### src/rtl/dmem_block_mover.sv
// Block copy/fill engine in front of the data memory: passes CPU loads/stores through
// when idle, otherwise owns the memory port and stalls the CPU until the transfer ends.
module dmem_block_mover #(
    parameter int AW = 8,
    parameter int DW = 8
) (
    input  logic          Clk,
    input  logic          Reset,
    input  logic          Start,
    input  logic          Op,
    input  logic [AW-1:0] SrcAddr,
    input  logic [AW-1:0] DstAddr,
    input  logic [AW-1:0] Len,
    input  logic [DW-1:0] FillData,
    input  logic          CPU_MemRead,
    input  logic          CPU_MemWrite,
    input  logic [AW-1:0] CPU_Addr,
    input  logic [DW-1:0] CPU_WData,
    output logic [DW-1:0] CPU_RData,
    output logic          Stall,
    output logic          Busy,
    output logic          Done,
    output logic          MEM_READ,
    output logic          MEM_WRITE,
    output logic [AW-1:0] MEM_Addr,
    output logic [DW-1:0] MEM_WData,
    input  logic [DW-1:0] MEM_RData,
    output logic [1:0]    dbg_state
);

    typedef enum logic [1:0] {
        S_IDLE = 2'd0,
        S_RD   = 2'd1,
        S_WR   = 2'd2,
        S_DONE = 2'd3
    } state_t;

    state_t        state_q, state_d;
    logic          op_q, op_d;
    logic [AW-1:0] src_q, src_d;
    logic [AW-1:0] dst_q, dst_d;
    logic [AW-1:0] len_q, len_d;
    logic [AW-1:0] idx_q, idx_d;
    logic [DW-1:0] data_buf_q, data_buf_d;
    logic [DW-1:0] fill_q, fill_d;

    always_ff @(posedge Clk or posedge Reset) begin
        if (Reset) begin
            state_q    <= S_IDLE;
            op_q       <= 1'b0;
            src_q      <= '0;
            dst_q      <= '0;
            len_q      <= '0;
            idx_q      <= '0;
            data_buf_q <= '0;
            fill_q     <= '0;
        end else begin
            state_q    <= state_d;
            op_q       <= op_d;
            src_q      <= src_d;
            dst_q      <= dst_d;
            len_q      <= len_d;
            idx_q      <= idx_d;
            data_buf_q <= data_buf_d;
            fill_q     <= fill_d;
        end
    end

    // Start is a single-cycle request honoured only in IDLE; Done pulses once when
    // the engine returns the port, and the next Start is taken the cycle after.
    always_comb begin
        state_d    = state_q;
        op_d       = op_q;
        src_d      = src_q;
        dst_d      = dst_q;
        len_d      = len_q;
        idx_d      = idx_q;
        data_buf_d = data_buf_q;
        fill_d     = fill_q;
        case (state_q)
            S_IDLE: begin
                if (Start) begin
                    op_d   = Op;
                    src_d  = SrcAddr;
                    dst_d  = DstAddr;
                    len_d  = Len;
                    fill_d = FillData;
                    idx_d  = '0;
                    if (Len == '0)   state_d = S_DONE;
                    else if (Op)     state_d = S_WR;
                    else             state_d = S_RD;
                end
            end
            S_RD: begin
                data_buf_d = MEM_RData;
                state_d    = S_WR;
            end
            S_WR: begin
                if (idx_q == len_q - AW'(1)) begin
                    state_d = S_DONE;
                end else begin
                    idx_d   = idx_q + AW'(1);
                    state_d = op_q ? S_WR : S_RD;
                end
            end
            S_DONE:  state_d = S_IDLE;
            default: state_d = S_IDLE;
        endcase
    end

    // Memory port mux kept apart from next-state logic so the read-data path
    // never loops back through the address select.
    always_comb begin
        MEM_READ  = 1'b0;
        MEM_WRITE = 1'b0;
        MEM_Addr  = '0;
        MEM_WData = '0;
        case (state_q)
            S_IDLE: begin
                MEM_READ  = CPU_MemRead;
                MEM_WRITE = CPU_MemWrite;
                MEM_Addr  = CPU_Addr;
                MEM_WData = CPU_WData;
            end
            S_RD: begin
                MEM_READ = 1'b1;
                MEM_Addr = src_q + idx_q;
            end
            S_WR: begin
                MEM_WRITE = 1'b1;
                MEM_Addr  = dst_q + idx_q;
                MEM_WData = op_q ? fill_q : data_buf_q;
            end
            default: ;
        endcase
    end

    assign Busy      = (state_q != S_IDLE);
    assign Stall     = Busy;
    assign Done      = (state_q == S_DONE);
    assign CPU_RData = MEM_RData;
    assign dbg_state = state_q;

endmodule

### config.mk
export PLATFORM = asap7
export DESIGN_NAME = dmem_block_mover
export DESIGN_NICKNAME = d
export VERILOG_FILES = /design/src/rtl/dmem_block_mover.sv
export SDC_FILE = /design/constraint.sdc
export NUM_CORES = 1
export LEC_CHECK = 0
export ABC_AREA = 1
export BUFFER_PORTS_ARGS = -buffer_cell BUFx2_ASAP7_75t_R
export CAP_MARGIN = 20
export CORE_UTILIZATION = 50
export CORNER = BC
export CTS_CLUSTER_DIAMETER = 10
export DETAILED_ROUTE_END_ITERATION = 10
export GPL_ROUTABILITY_DRIVEN = 0
export PLACE_DENSITY = 0.82
export SETUP_SLACK_MARGIN = 30.0
export SLEW_MARGIN = 20
export SYNTH_ARGS = -nofsm -noshare
export SYNTH_HDL_FRONTEND = slang
export SYNTH_SLANG_ARGS = --single-unit
export TNS_END_PERCENT = 50
### constraint.sdc
# times in ps, capacitances in fF
create_clock -name Clk -period 270 [get_ports Clk]
set_input_delay 0 -clock Clk [delete_from_list [all_inputs] [get_ports Clk]]
set_output_delay 0 -clock Clk [all_outputs]
set_load 5 [all_outputs]
==> results.cfg, run 1 <==
[outcome]
status = finished with violations
violations = hold timing, setup timing

[timing]
finalCritPeriodShare_pct = 106
finalMaxSlewViolations = 0
fin_ws_ps = -15.1
period_minus_slack_ps = 285
slew_headroom_pct = 61.8
rsz0062_at_grt = yes
clock_skew_ps = 4.36
holdWs_ps = -1.40
setup-violations-final = 5
hold_violations = 13
clock.fmax_ghz = 3.51
worst_pin_slew_ps = 122
fin_tns_setup_ps = -50.0

[final_layout]
final_cells = 766
ff_latch_area_sq_um = 19.3
final_layout_size_suffix_gt1_share_pct = 43.9
area_growth_pct = 41.7
final_core_util_pct = 71.6
diodes = 0
fin_nets = 752
finish.instance_area_sq_um = 75.7
fillerInstances = 494
multi_input_area_sq_um = 30.3

[setup_path]
worstPathArrival_ps = 285
crit_family = buffers and inverters
cp_cell_sequence = BUFx3 > INVx4 > NAND2x2 > NAND2x1 > NAND3x1 > INVx2 > FAx1 > INVx1 > NAND3x1 > AOI21x1 > AOI21x1 > XOR2x2 > OAI21x1 > BUFx3
path_class = register to output pin
crit_start = dbg_state[1]
cp-end-kind = output pin
reg2reg_setup_slack_ps = 32
rr_startpoint = len_q[2]
critical_path_required_ps = 270
critPathMaxFanout = 3
max_stage_delay_ps = 48
path_buf_inv = 5
startpoint_type = register
worst-path-stages = 14
reg2reg_depth = 9
cp_slowest_cell = DFFASRHQNx1

[grt]
grt_pass1_wl_mm = 2.12
grt_max_degree = 52
grt_pass1_vias = 4622
grt_util_m2_pct = 22.2
grt.busiest_layer = M3
gr-total-overflow = 0
grt_util_m4_pct = 3.81
gr-usage-all-layers_pct = 10.7
gr-usage-m3_pct = 23.2

[worst_hold_path]
hold_path.class = primary input to asynchronous set/reset pin

[route]
dr.pass1.iters = 4
wirelength_mm = 1.31
drt-initial-drc-count = 96
ant_nets = 0
drc = 0
via_per_inst = 6.12
vias = 4690
post_drt_wl_per_cell_um = 1.70

[synth]
ys_top_cells_by_count = NOR2x1, NAND2x1, AO21x1, DFFASRHQNx1, INVx1
synth_ff_type = DFFASRHQNx1
yosys_warnings = 1
syn_inst = 410
yosys-top-cells-area = DFFASRHQNx1, NOR2x1, NAND2x1
yosysTopAreaCell = DFFASRHQNx1
ys_ff_latch = 51
synth_area_per_cell_sq_um = 0.130
netlist_area_sq_um = 53.5
synthArstFlopShare_pct = 100
ys_seq_area_share_pct = 36.2
synth_top_area_share_pct = 36.2
yosysUniqueCellTypes = 29
synth.most_common_cell = NOR2x1

[die]
die_h_um = 12.3
fp-row-count = 38
floorplan.initialDensity_pct = 50.5
fp.dieW_um = 12.3
die_area_sq_um = 152
ios = 93
core_sq_um = 106

[cts]
clock_latency_ps = 43
numCtsBuffers = 5
cts_sinks = 51
htree_levels = 2
cts_tree = built
clock_path_buffers = 2
path_clk_slew_ps = 34
root_buffer = BUFx2

[placement]
dp_hpwl_um = 872
dpl_cell_area_sq_um = 63.3
dp.cells = 612
port_buffers = 92
post-place-ws_ps = 17.2

[power]
power.total_mw = 2.47
power.density_nw_per_um2 = 32600
peakVddDrop_uv = 16400
p_leak_nw = 39.5

[job]
cap_violations = 0
## registers in the layout, summed over array words and instances, names as in the netlist
| register | flops |
|---|---|
| data_buf_q | 8 |
| dbg_state | 2 |
| dst_q | 8 |
| fill_q | 8 |
| idx_q | 8 |
| len_q | 8 |
| op_q | 1 |
| src_q | 8 |
## cell families after synthesis
family                   after synthesis  share of synthesized area (%)
AO/OA/AOI/OAI                        119                           22.9
XOR/XNOR                              16                           4.85
buffers and inverters                 69                           8.21
flip-flops                            51                           36.2
AND/OR/NAND/NOR                      153                           27.4
adder cells (fa/ha/maj)                1                          0.382
other                                  1                         0.0818
## layout make-up
class,instances,share of cell area (%)
Sequential cell,51,25.5
Tap cell,76,2.93
Inverter,39,2.46
Clock buffer,8,0.982
Tie cell,51,2.95
Multi-Input combinational cell,289,40.0
Timing Repair Buffer,252,25.2
## repair_timing
item / 4_1_cts / 5_1_grt
setup buffers: 10 / 5
hold endpoints to repair: 94 / 54
endpoints found under the setup margin: 16 / 16
hold buffers: 127 / 4
cloned: 0 / 0
resized for setup: 20 / 1
pin swaps: 16 / 17
## report_power, final
group / internal, mW / switching (mW)
sequential: 0.443 / 0.142
clock: 0.0599 / 0.0889
combinational: 0.795 / 0.943
## worst min-delay path, cell delays in order
cell,delay [ps]
BUFx2,10
BUFx2,12
INVx1,5
BUFx3,44
## cell usage in the layout, fill, tap and decap left out
cell | netlist | routed
NAND3x1 | 7 | 6
BUFx6f | 5 | 3
NOR3x1 | 4 | 3
XOR2x2 | 11 | 11
BUFx2 | 24 | 223
NOR3x2 | 0 | 1
INVx1 | 36 | 34
NOR2x2 | 2 | 3
AO22x2 | 0 | 1
NAND2x1 | 58 | 54
OA21x2 | 2 | 2
OR5x1 | 1 | 1
XNOR2x2 | 3 | 3
NOR2x1 | 63 | 62
INVx5 | 1 | 1
TIEHIx1 | 1 | 51
INVx4 | 1 | 1
BUFx12 | 0 | 1
INVx3 | 0 | 1
DFFASRHQNx1 | 51 | 51
AO21x1 | 56 | 56
XOR2x1 | 2 | 2
OR4x1 | 1 | 1
NAND2x2 | 5 | 9
BUFx3 | 1 | 33
INVx2 | 1 | 2
AO22x1 | 3 | 2
OAI21x1 | 23 | 23
AOI21x1 | 25 | 25
NAND3x2 | 0 | 1
AND2x2 | 6 | 6
AO32x1 | 10 | 10
FAx1 | 1 | 1
AND3x2 | 0 | 1
AND3x1 | 6 | 5
## worst paths after layout
path,endpoint
setup reg to reg,idx_q[7]
hold / removal,idx_q[0]
max in group asynchronous,dst_q[3]
setup / recovery,MEM_Addr[6]
min in group Clk,dst_q[4]
hold reg to reg,idx_q[6]
## layer usage
metal	wire [um]	up-vias
M7	0	-
M3	675	314
M1	-	1824
M6	0	0
M5	47	0
M4	158	43
M2	425	2509
(Power assumes the default switching activity.)
==> inputs of run 2 (changes only) <==
- CORE_ASPECT_RATIO: default -> 1.4
==> run 2 against run 1 <==
The flow finishes with violations (setup timing); first-iteration DRC count fell by 28%; final area is 2.4% higher; total power rose by 3.9%; clock power increased by 3%; register-to-register slack worse by 9 ps; setup slack worse by 8.2 ps; critical path type unchanged; largest cell class unchanged; largest power group unchanged.
==> results.cfg, run 2 (synthesized netlist as in run 1, its figures left out) <==
[placement]
dpl_cell_area_sq_um = 63.6
dp_hpwl_um = 872
port_buffers = 92

[grt]
gr-total-overflow = 0
grt_pass1_wl_mm = 2.09
grt_pass1_vias = 4679
grt_max_degree = 52
gr-usage-all-layers_pct = 10.9

[final_layout]
final_layout_size_suffix_gt1_share_pct = 44.8
area_growth_pct = 45.1
fin_nets = 759
finish.instance_area_sq_um = 77.6
fillerInstances = 479
diodes = 0
final_common_cell = BUFx2
most-common-layout-cells = BUFx2, NOR2x1, AO21x1, NAND2x1

[cts]
htree_levels = 2
cts_tree = built
root_buffer = BUFx4
clock_path_buffers = 2
numCtsBuffers = 5
cts_sinks = 51
path_clk_slew_ps = 22
clock_latency_ps = 45

[outcome]
violations = setup timing
status = finished with violations

[setup_path]
cp-end-kind = output pin
worstPathArrival_ps = 293
startpoint_type = register
critical_path_required_ps = 270
critPathMaxFanout = 4
path_class = register to output pin

[timing]
clock.fmax_ghz = 3.41
finalCritPeriodShare_pct = 109
finalMaxSlewViolations = 0
period_minus_slack_ps = 293
holdWs_ps = 1.15
rsz0062_at_grt = yes
hold_violations = 0
setup-violations-final = 5
slew_headroom_pct = 55.3
worst_pin_slew_ps = 143
fin_tns_setup_ps = -83.1
clock_skew_ps = 3.28
fin_ws_ps = -23.3

[route]
via_per_inst = 6.04
drc = 0
ant_nets = 0
dr.pass1.iters = 4
drt-initial-drc-count = 69
post_drt_wl_per_cell_um = 1.70
wirelength_mm = 1.34
vias = 4756

[power]
peakVddDrop_uv = 9030
swShare_pct = 47.0
p_seq_share_pct = 22.6
p_sw_mw = 1.21
power.density_nw_per_um2 = 33100
power.share.clock_pct = 5.9
p_leak_nw = 41.2
p_int_mw = 1.36
p_comb_share_pct = 71.5

[die]
fp-row-count = 45
floorplan.initialDensity_pct = 50.6
fp.dieW_um = 10.7
core_sq_um = 106
die_h_um = 14.2
die_area_sq_um = 153
ios = 93

[worst_hold_path]
hold_path.class = primary input to register

[job]
cap_violations = 0
==> run 2: metal layers <==
metal | share of wire, % | track usage (%) | vias to the layer above | wire, um
M4 | 11 | 3.86 | 54 | 149
M7 | 0 | 0 | - | 0
M3 | 56 | 25.4 | 349 | 748
M5 | 3.9 | 3.67 | 0 | 52
M6 | 0 | 0 | 0 | 0
M2 | 29 | 19.3 | 2514 | 388
M1 | - | - | 1839 | -
==> run 2: cell type report <==
type | instances | area, sq um | area share [%]
inverters | 39 | 1.87 | 2.41
well taps | 90 | 2.62 | 3.38
tie cells | 51 | 2.23 | 2.88
repair buffers | 259 | 20.3 | 26.2
multi-input cells | 289 | 30.5 | 39.3
flip-flops and latches | 51 | 19.3 | 24.9
clock inverters | 2 | 0.190 | 0.244
clock buffers | 6 | 0.583 | 0.752
==> run 2: per-stage QoR <==
step	power, mW	cells	util (%)	setup WS, ps
after floorplan	1.83	460	-	26.1
after global placement	2.00	625	60.2	10.3
after detailed placement	2.02	625	60.2	5.63
after CTS	2.48	780	72.4	-23.6
after global routing	2.65	787	73.4	-33.7
final	2.57	787	73.4	-23.3
==> run 2: timing repair <==
action                                  CTS  global route
gates cloned                              2             0
hold buffers                            129             0
pin swaps                                19            22
setup buffers                            16             7
endpoints found under the setup margin   12            16
hold endpoints to repair                 95             0
gates resized for setup                  23             9
==> run 2: critical path: stages, from the launching register on <==
cell         delay, ps
DFFASRHQNx1         48
BUFx6f              17
INVx5                6
NOR2x2              11
NAND2x1             11
NAND3x1             16
INVx1               12
FAx1                17
INVx1               14
NAND3x1             17
AOI21x1             13
AOI21x1             12
XOR2x2              25
OAI21x1              7
BUFx3               18
==> run 2: final timing paths <==
check	startpoint	end	slack (ps)	cells after the start
setup reg to reg	len_q[2]	idx_q[7]	23	9
min in group asynchronous	Reset	len_q[1]	5	5
hold / removal	FillData[2]	fill_q[2]	1	5
setup / recovery	dbg_state[0]	MEM_Addr[6]	-23	14
max in group asynchronous	Reset	src_q[3]	222	5
hold reg to reg	idx_q[6]	idx_q[6]	42	1
==> run 2: power by group through the flow <==
| stage | Combinational, mW | Sequential (mW) | Clock [mW] |
|---|---|---|---|
| after global placement | 1.40 | 0.595 | 0 |
| after detailed placement | 1.42 | 0.596 | 0 |
| after CTS | 1.75 | 0.577 | 0.154 |
| after floorplan | 1.26 | 0.561 | 0 |
| final | 1.84 | 0.580 | 0.153 |
| after global routing | 1.90 | 0.587 | 0.160 |
==> inputs of run 3 (changes only) <==
- SKIP_LAST_GASP: default -> 1
==> run 3 against run 2 <==
The run still ends with setup timing unresolved; worst hold slack improved by 0.12 ps; first-iteration DRC count decreased by 12%; total power decreased by 0.51%; fmax about the same; non-clock buffer count decreased by 1.
==> results.cfg, run 3 (synthesized netlist as in run 1, its figures left out) <==
[final_layout]
final_common_cell = BUFx2
area_growth_pct = 44.7
final_layout_size_suffix_gt1_share_pct = 44.5
most-common-layout-cells = BUFx2, NOR2x1, AO21x1, NAND2x1
fin_nets = 758
finish.instance_area_sq_um = 77.3
diodes = 0

[timing]
clock.fmax_ghz = 3.41
worst_pin_slew_ps = 138
finalCritPeriodShare_pct = 109
rsz0062_at_grt = yes
period_minus_slack_ps = 293
slew_headroom_pct = 56.7
fin_ws_ps = -23.2
hold_violations = 0
finalMaxSlewViolations = 0
clock_skew_ps = 3.34
setup-violations-final = 5

[placement]
port_buffers = 92
dp_hpwl_um = 872
dpl_cell_area_sq_um = 63.6
post-place-ws_ps = 5.63

[setup_path]
max_stage_delay_ps = 48
reg2reg_to = idx_q[7]
path_class = register to output pin
critPathMaxFanout = 4
cp-end-kind = output pin
cp_slowest_cell = DFFASRHQNx1
worstPathArrival_ps = 293
critical_path_required_ps = 270
rr_startpoint = len_q[2]
reg2reg_setup_slack_ps = 27
cp_cell_sequence = BUFx6f > INVx5 > NOR2x2 > NAND2x1 > NAND3x1 > INVx1 > FAx1 > INVx1 > NAND3x1 > AOI21x1 > AOI21x1 > XOR2x2 > OAI21x1 > BUFx3
path_buf_inv = 5
startpoint_type = register
crit_family = buffers and inverters
reg2reg_depth = 9

[route]
post_drt_wl_per_cell_um = 1.68
top_layer = M5
wl_m4_um = 150
drt-initial-drc-count = 61
drc = 0
vias = 4762
drt-m2-wl_um = 373
ant_nets = 0
dr.pass1.iters = 4
via_per_inst = 6.06
wirelength_mm = 1.32
dr_wl_m3_um = 746

[grt]
grt_pass1_wl_mm = 2.07
gr-usage-all-layers_pct = 10.8
grt_pass1_vias = 4664
gr-total-overflow = 0
grt_max_degree = 52

[cts]
clock_latency_ps = 45
path_clk_slew_ps = 22
root_buffer = BUFx4
cts_tree = built
cts_sinks = 51
numCtsBuffers = 5
clock_path_buffers = 2
htree_levels = 2

[die]
ios = 93
floorplan.initialDensity_pct = 50.6
die_h_um = 14.2
core_sq_um = 106
die_area_sq_um = 153
fp-row-count = 45
fp.dieW_um = 10.7

[power]
p_leak_nw = 41.0
peakVddDrop_uv = 9190
power.total_mw = 2.56
power.density_nw_per_um2 = 33000

[worst_hold_path]
holdPathStages = 5
holdPathEnd = fill_q[2]
hold_path.class = primary input to register
min_from = FillData[2]

[outcome]
violations = setup timing
status = finished with violations

[job]
cap_violations = 0
-- run 3: final cells by class --
type                    instances  area (sq um)
clock buffers                   6         0.583
clock inverters                 2         0.190
fillers                       486          28.3
inverters                      39          1.85
multi-input cells             289          30.3
flip-flops and latches         51          19.3
well taps                      90          2.62
tie cells                      51          2.23
repair buffers                258          20.2
-- run 3: routing by layer --
metal / GRT usage (%) / vias up
M4: 3.81 / 62
M5: 3.64 / 0
M3: 25.3 / 349
M1: - / 1838
M2: 19.3 / 2513
M6: 0 / 0
M7: 0 / -
-- run 3: timing repair --
action                     in CTS  in global routing
gates resized for setup        18                 12
pin swaps                      15                  8
setup buffers                  16                  6
hold endpoints to repair       95                  0
hold buffers                  129                  0
setup endpoints to repair      12                 16
gates cloned                    2                  0
-- run 3: worst max-delay path by stage --
stage,cells after the start,slack [ps],endpoint,start
after floorplan,14,26,MEM_Addr[6],dbg_state[0]
after global placement,13,10,MEM_Addr[6],dbg_state[1]
after detailed placement,13,6,MEM_Addr[6],dbg_state[1]
after CTS,14,-24,MEM_Addr[6],dbg_state[0]
after global routing,14,-34,MEM_Addr[6],dbg_state[0]
final,14,-23,MEM_Addr[6],dbg_state[0]
-- run 3: stage by stage --
step                instances  hold slack (ps)  utilization, %  setup TNS [ps]
floorplan                 460             2.92               -               0
global placement          625             14.8            60.2               0
detailed placement        625             14.9            60.2               0
CTS                       780           0.0928            72.3           -71.7
global route              786            0.525            73.2            -135
finish                    786             1.27            73.2           -83.1
-- run 3: power by group --
| part | switching [mW] | internal, mW |
|---|---|---|
| Sequential | 0.138 | 0.443 |
| Combinational | 0.964 | 0.859 |
| Clock | 0.0971 | 0.0550 |
-- run 3: worst register-to-register path, delay by kind of cell, from the launching register on --
family	cells	stage delay [ps]
AOI/OAI and AO/OA	3	59
xor gates and xnor gates	2	45
DFF	1	64
and+or+nand+nor	4	62
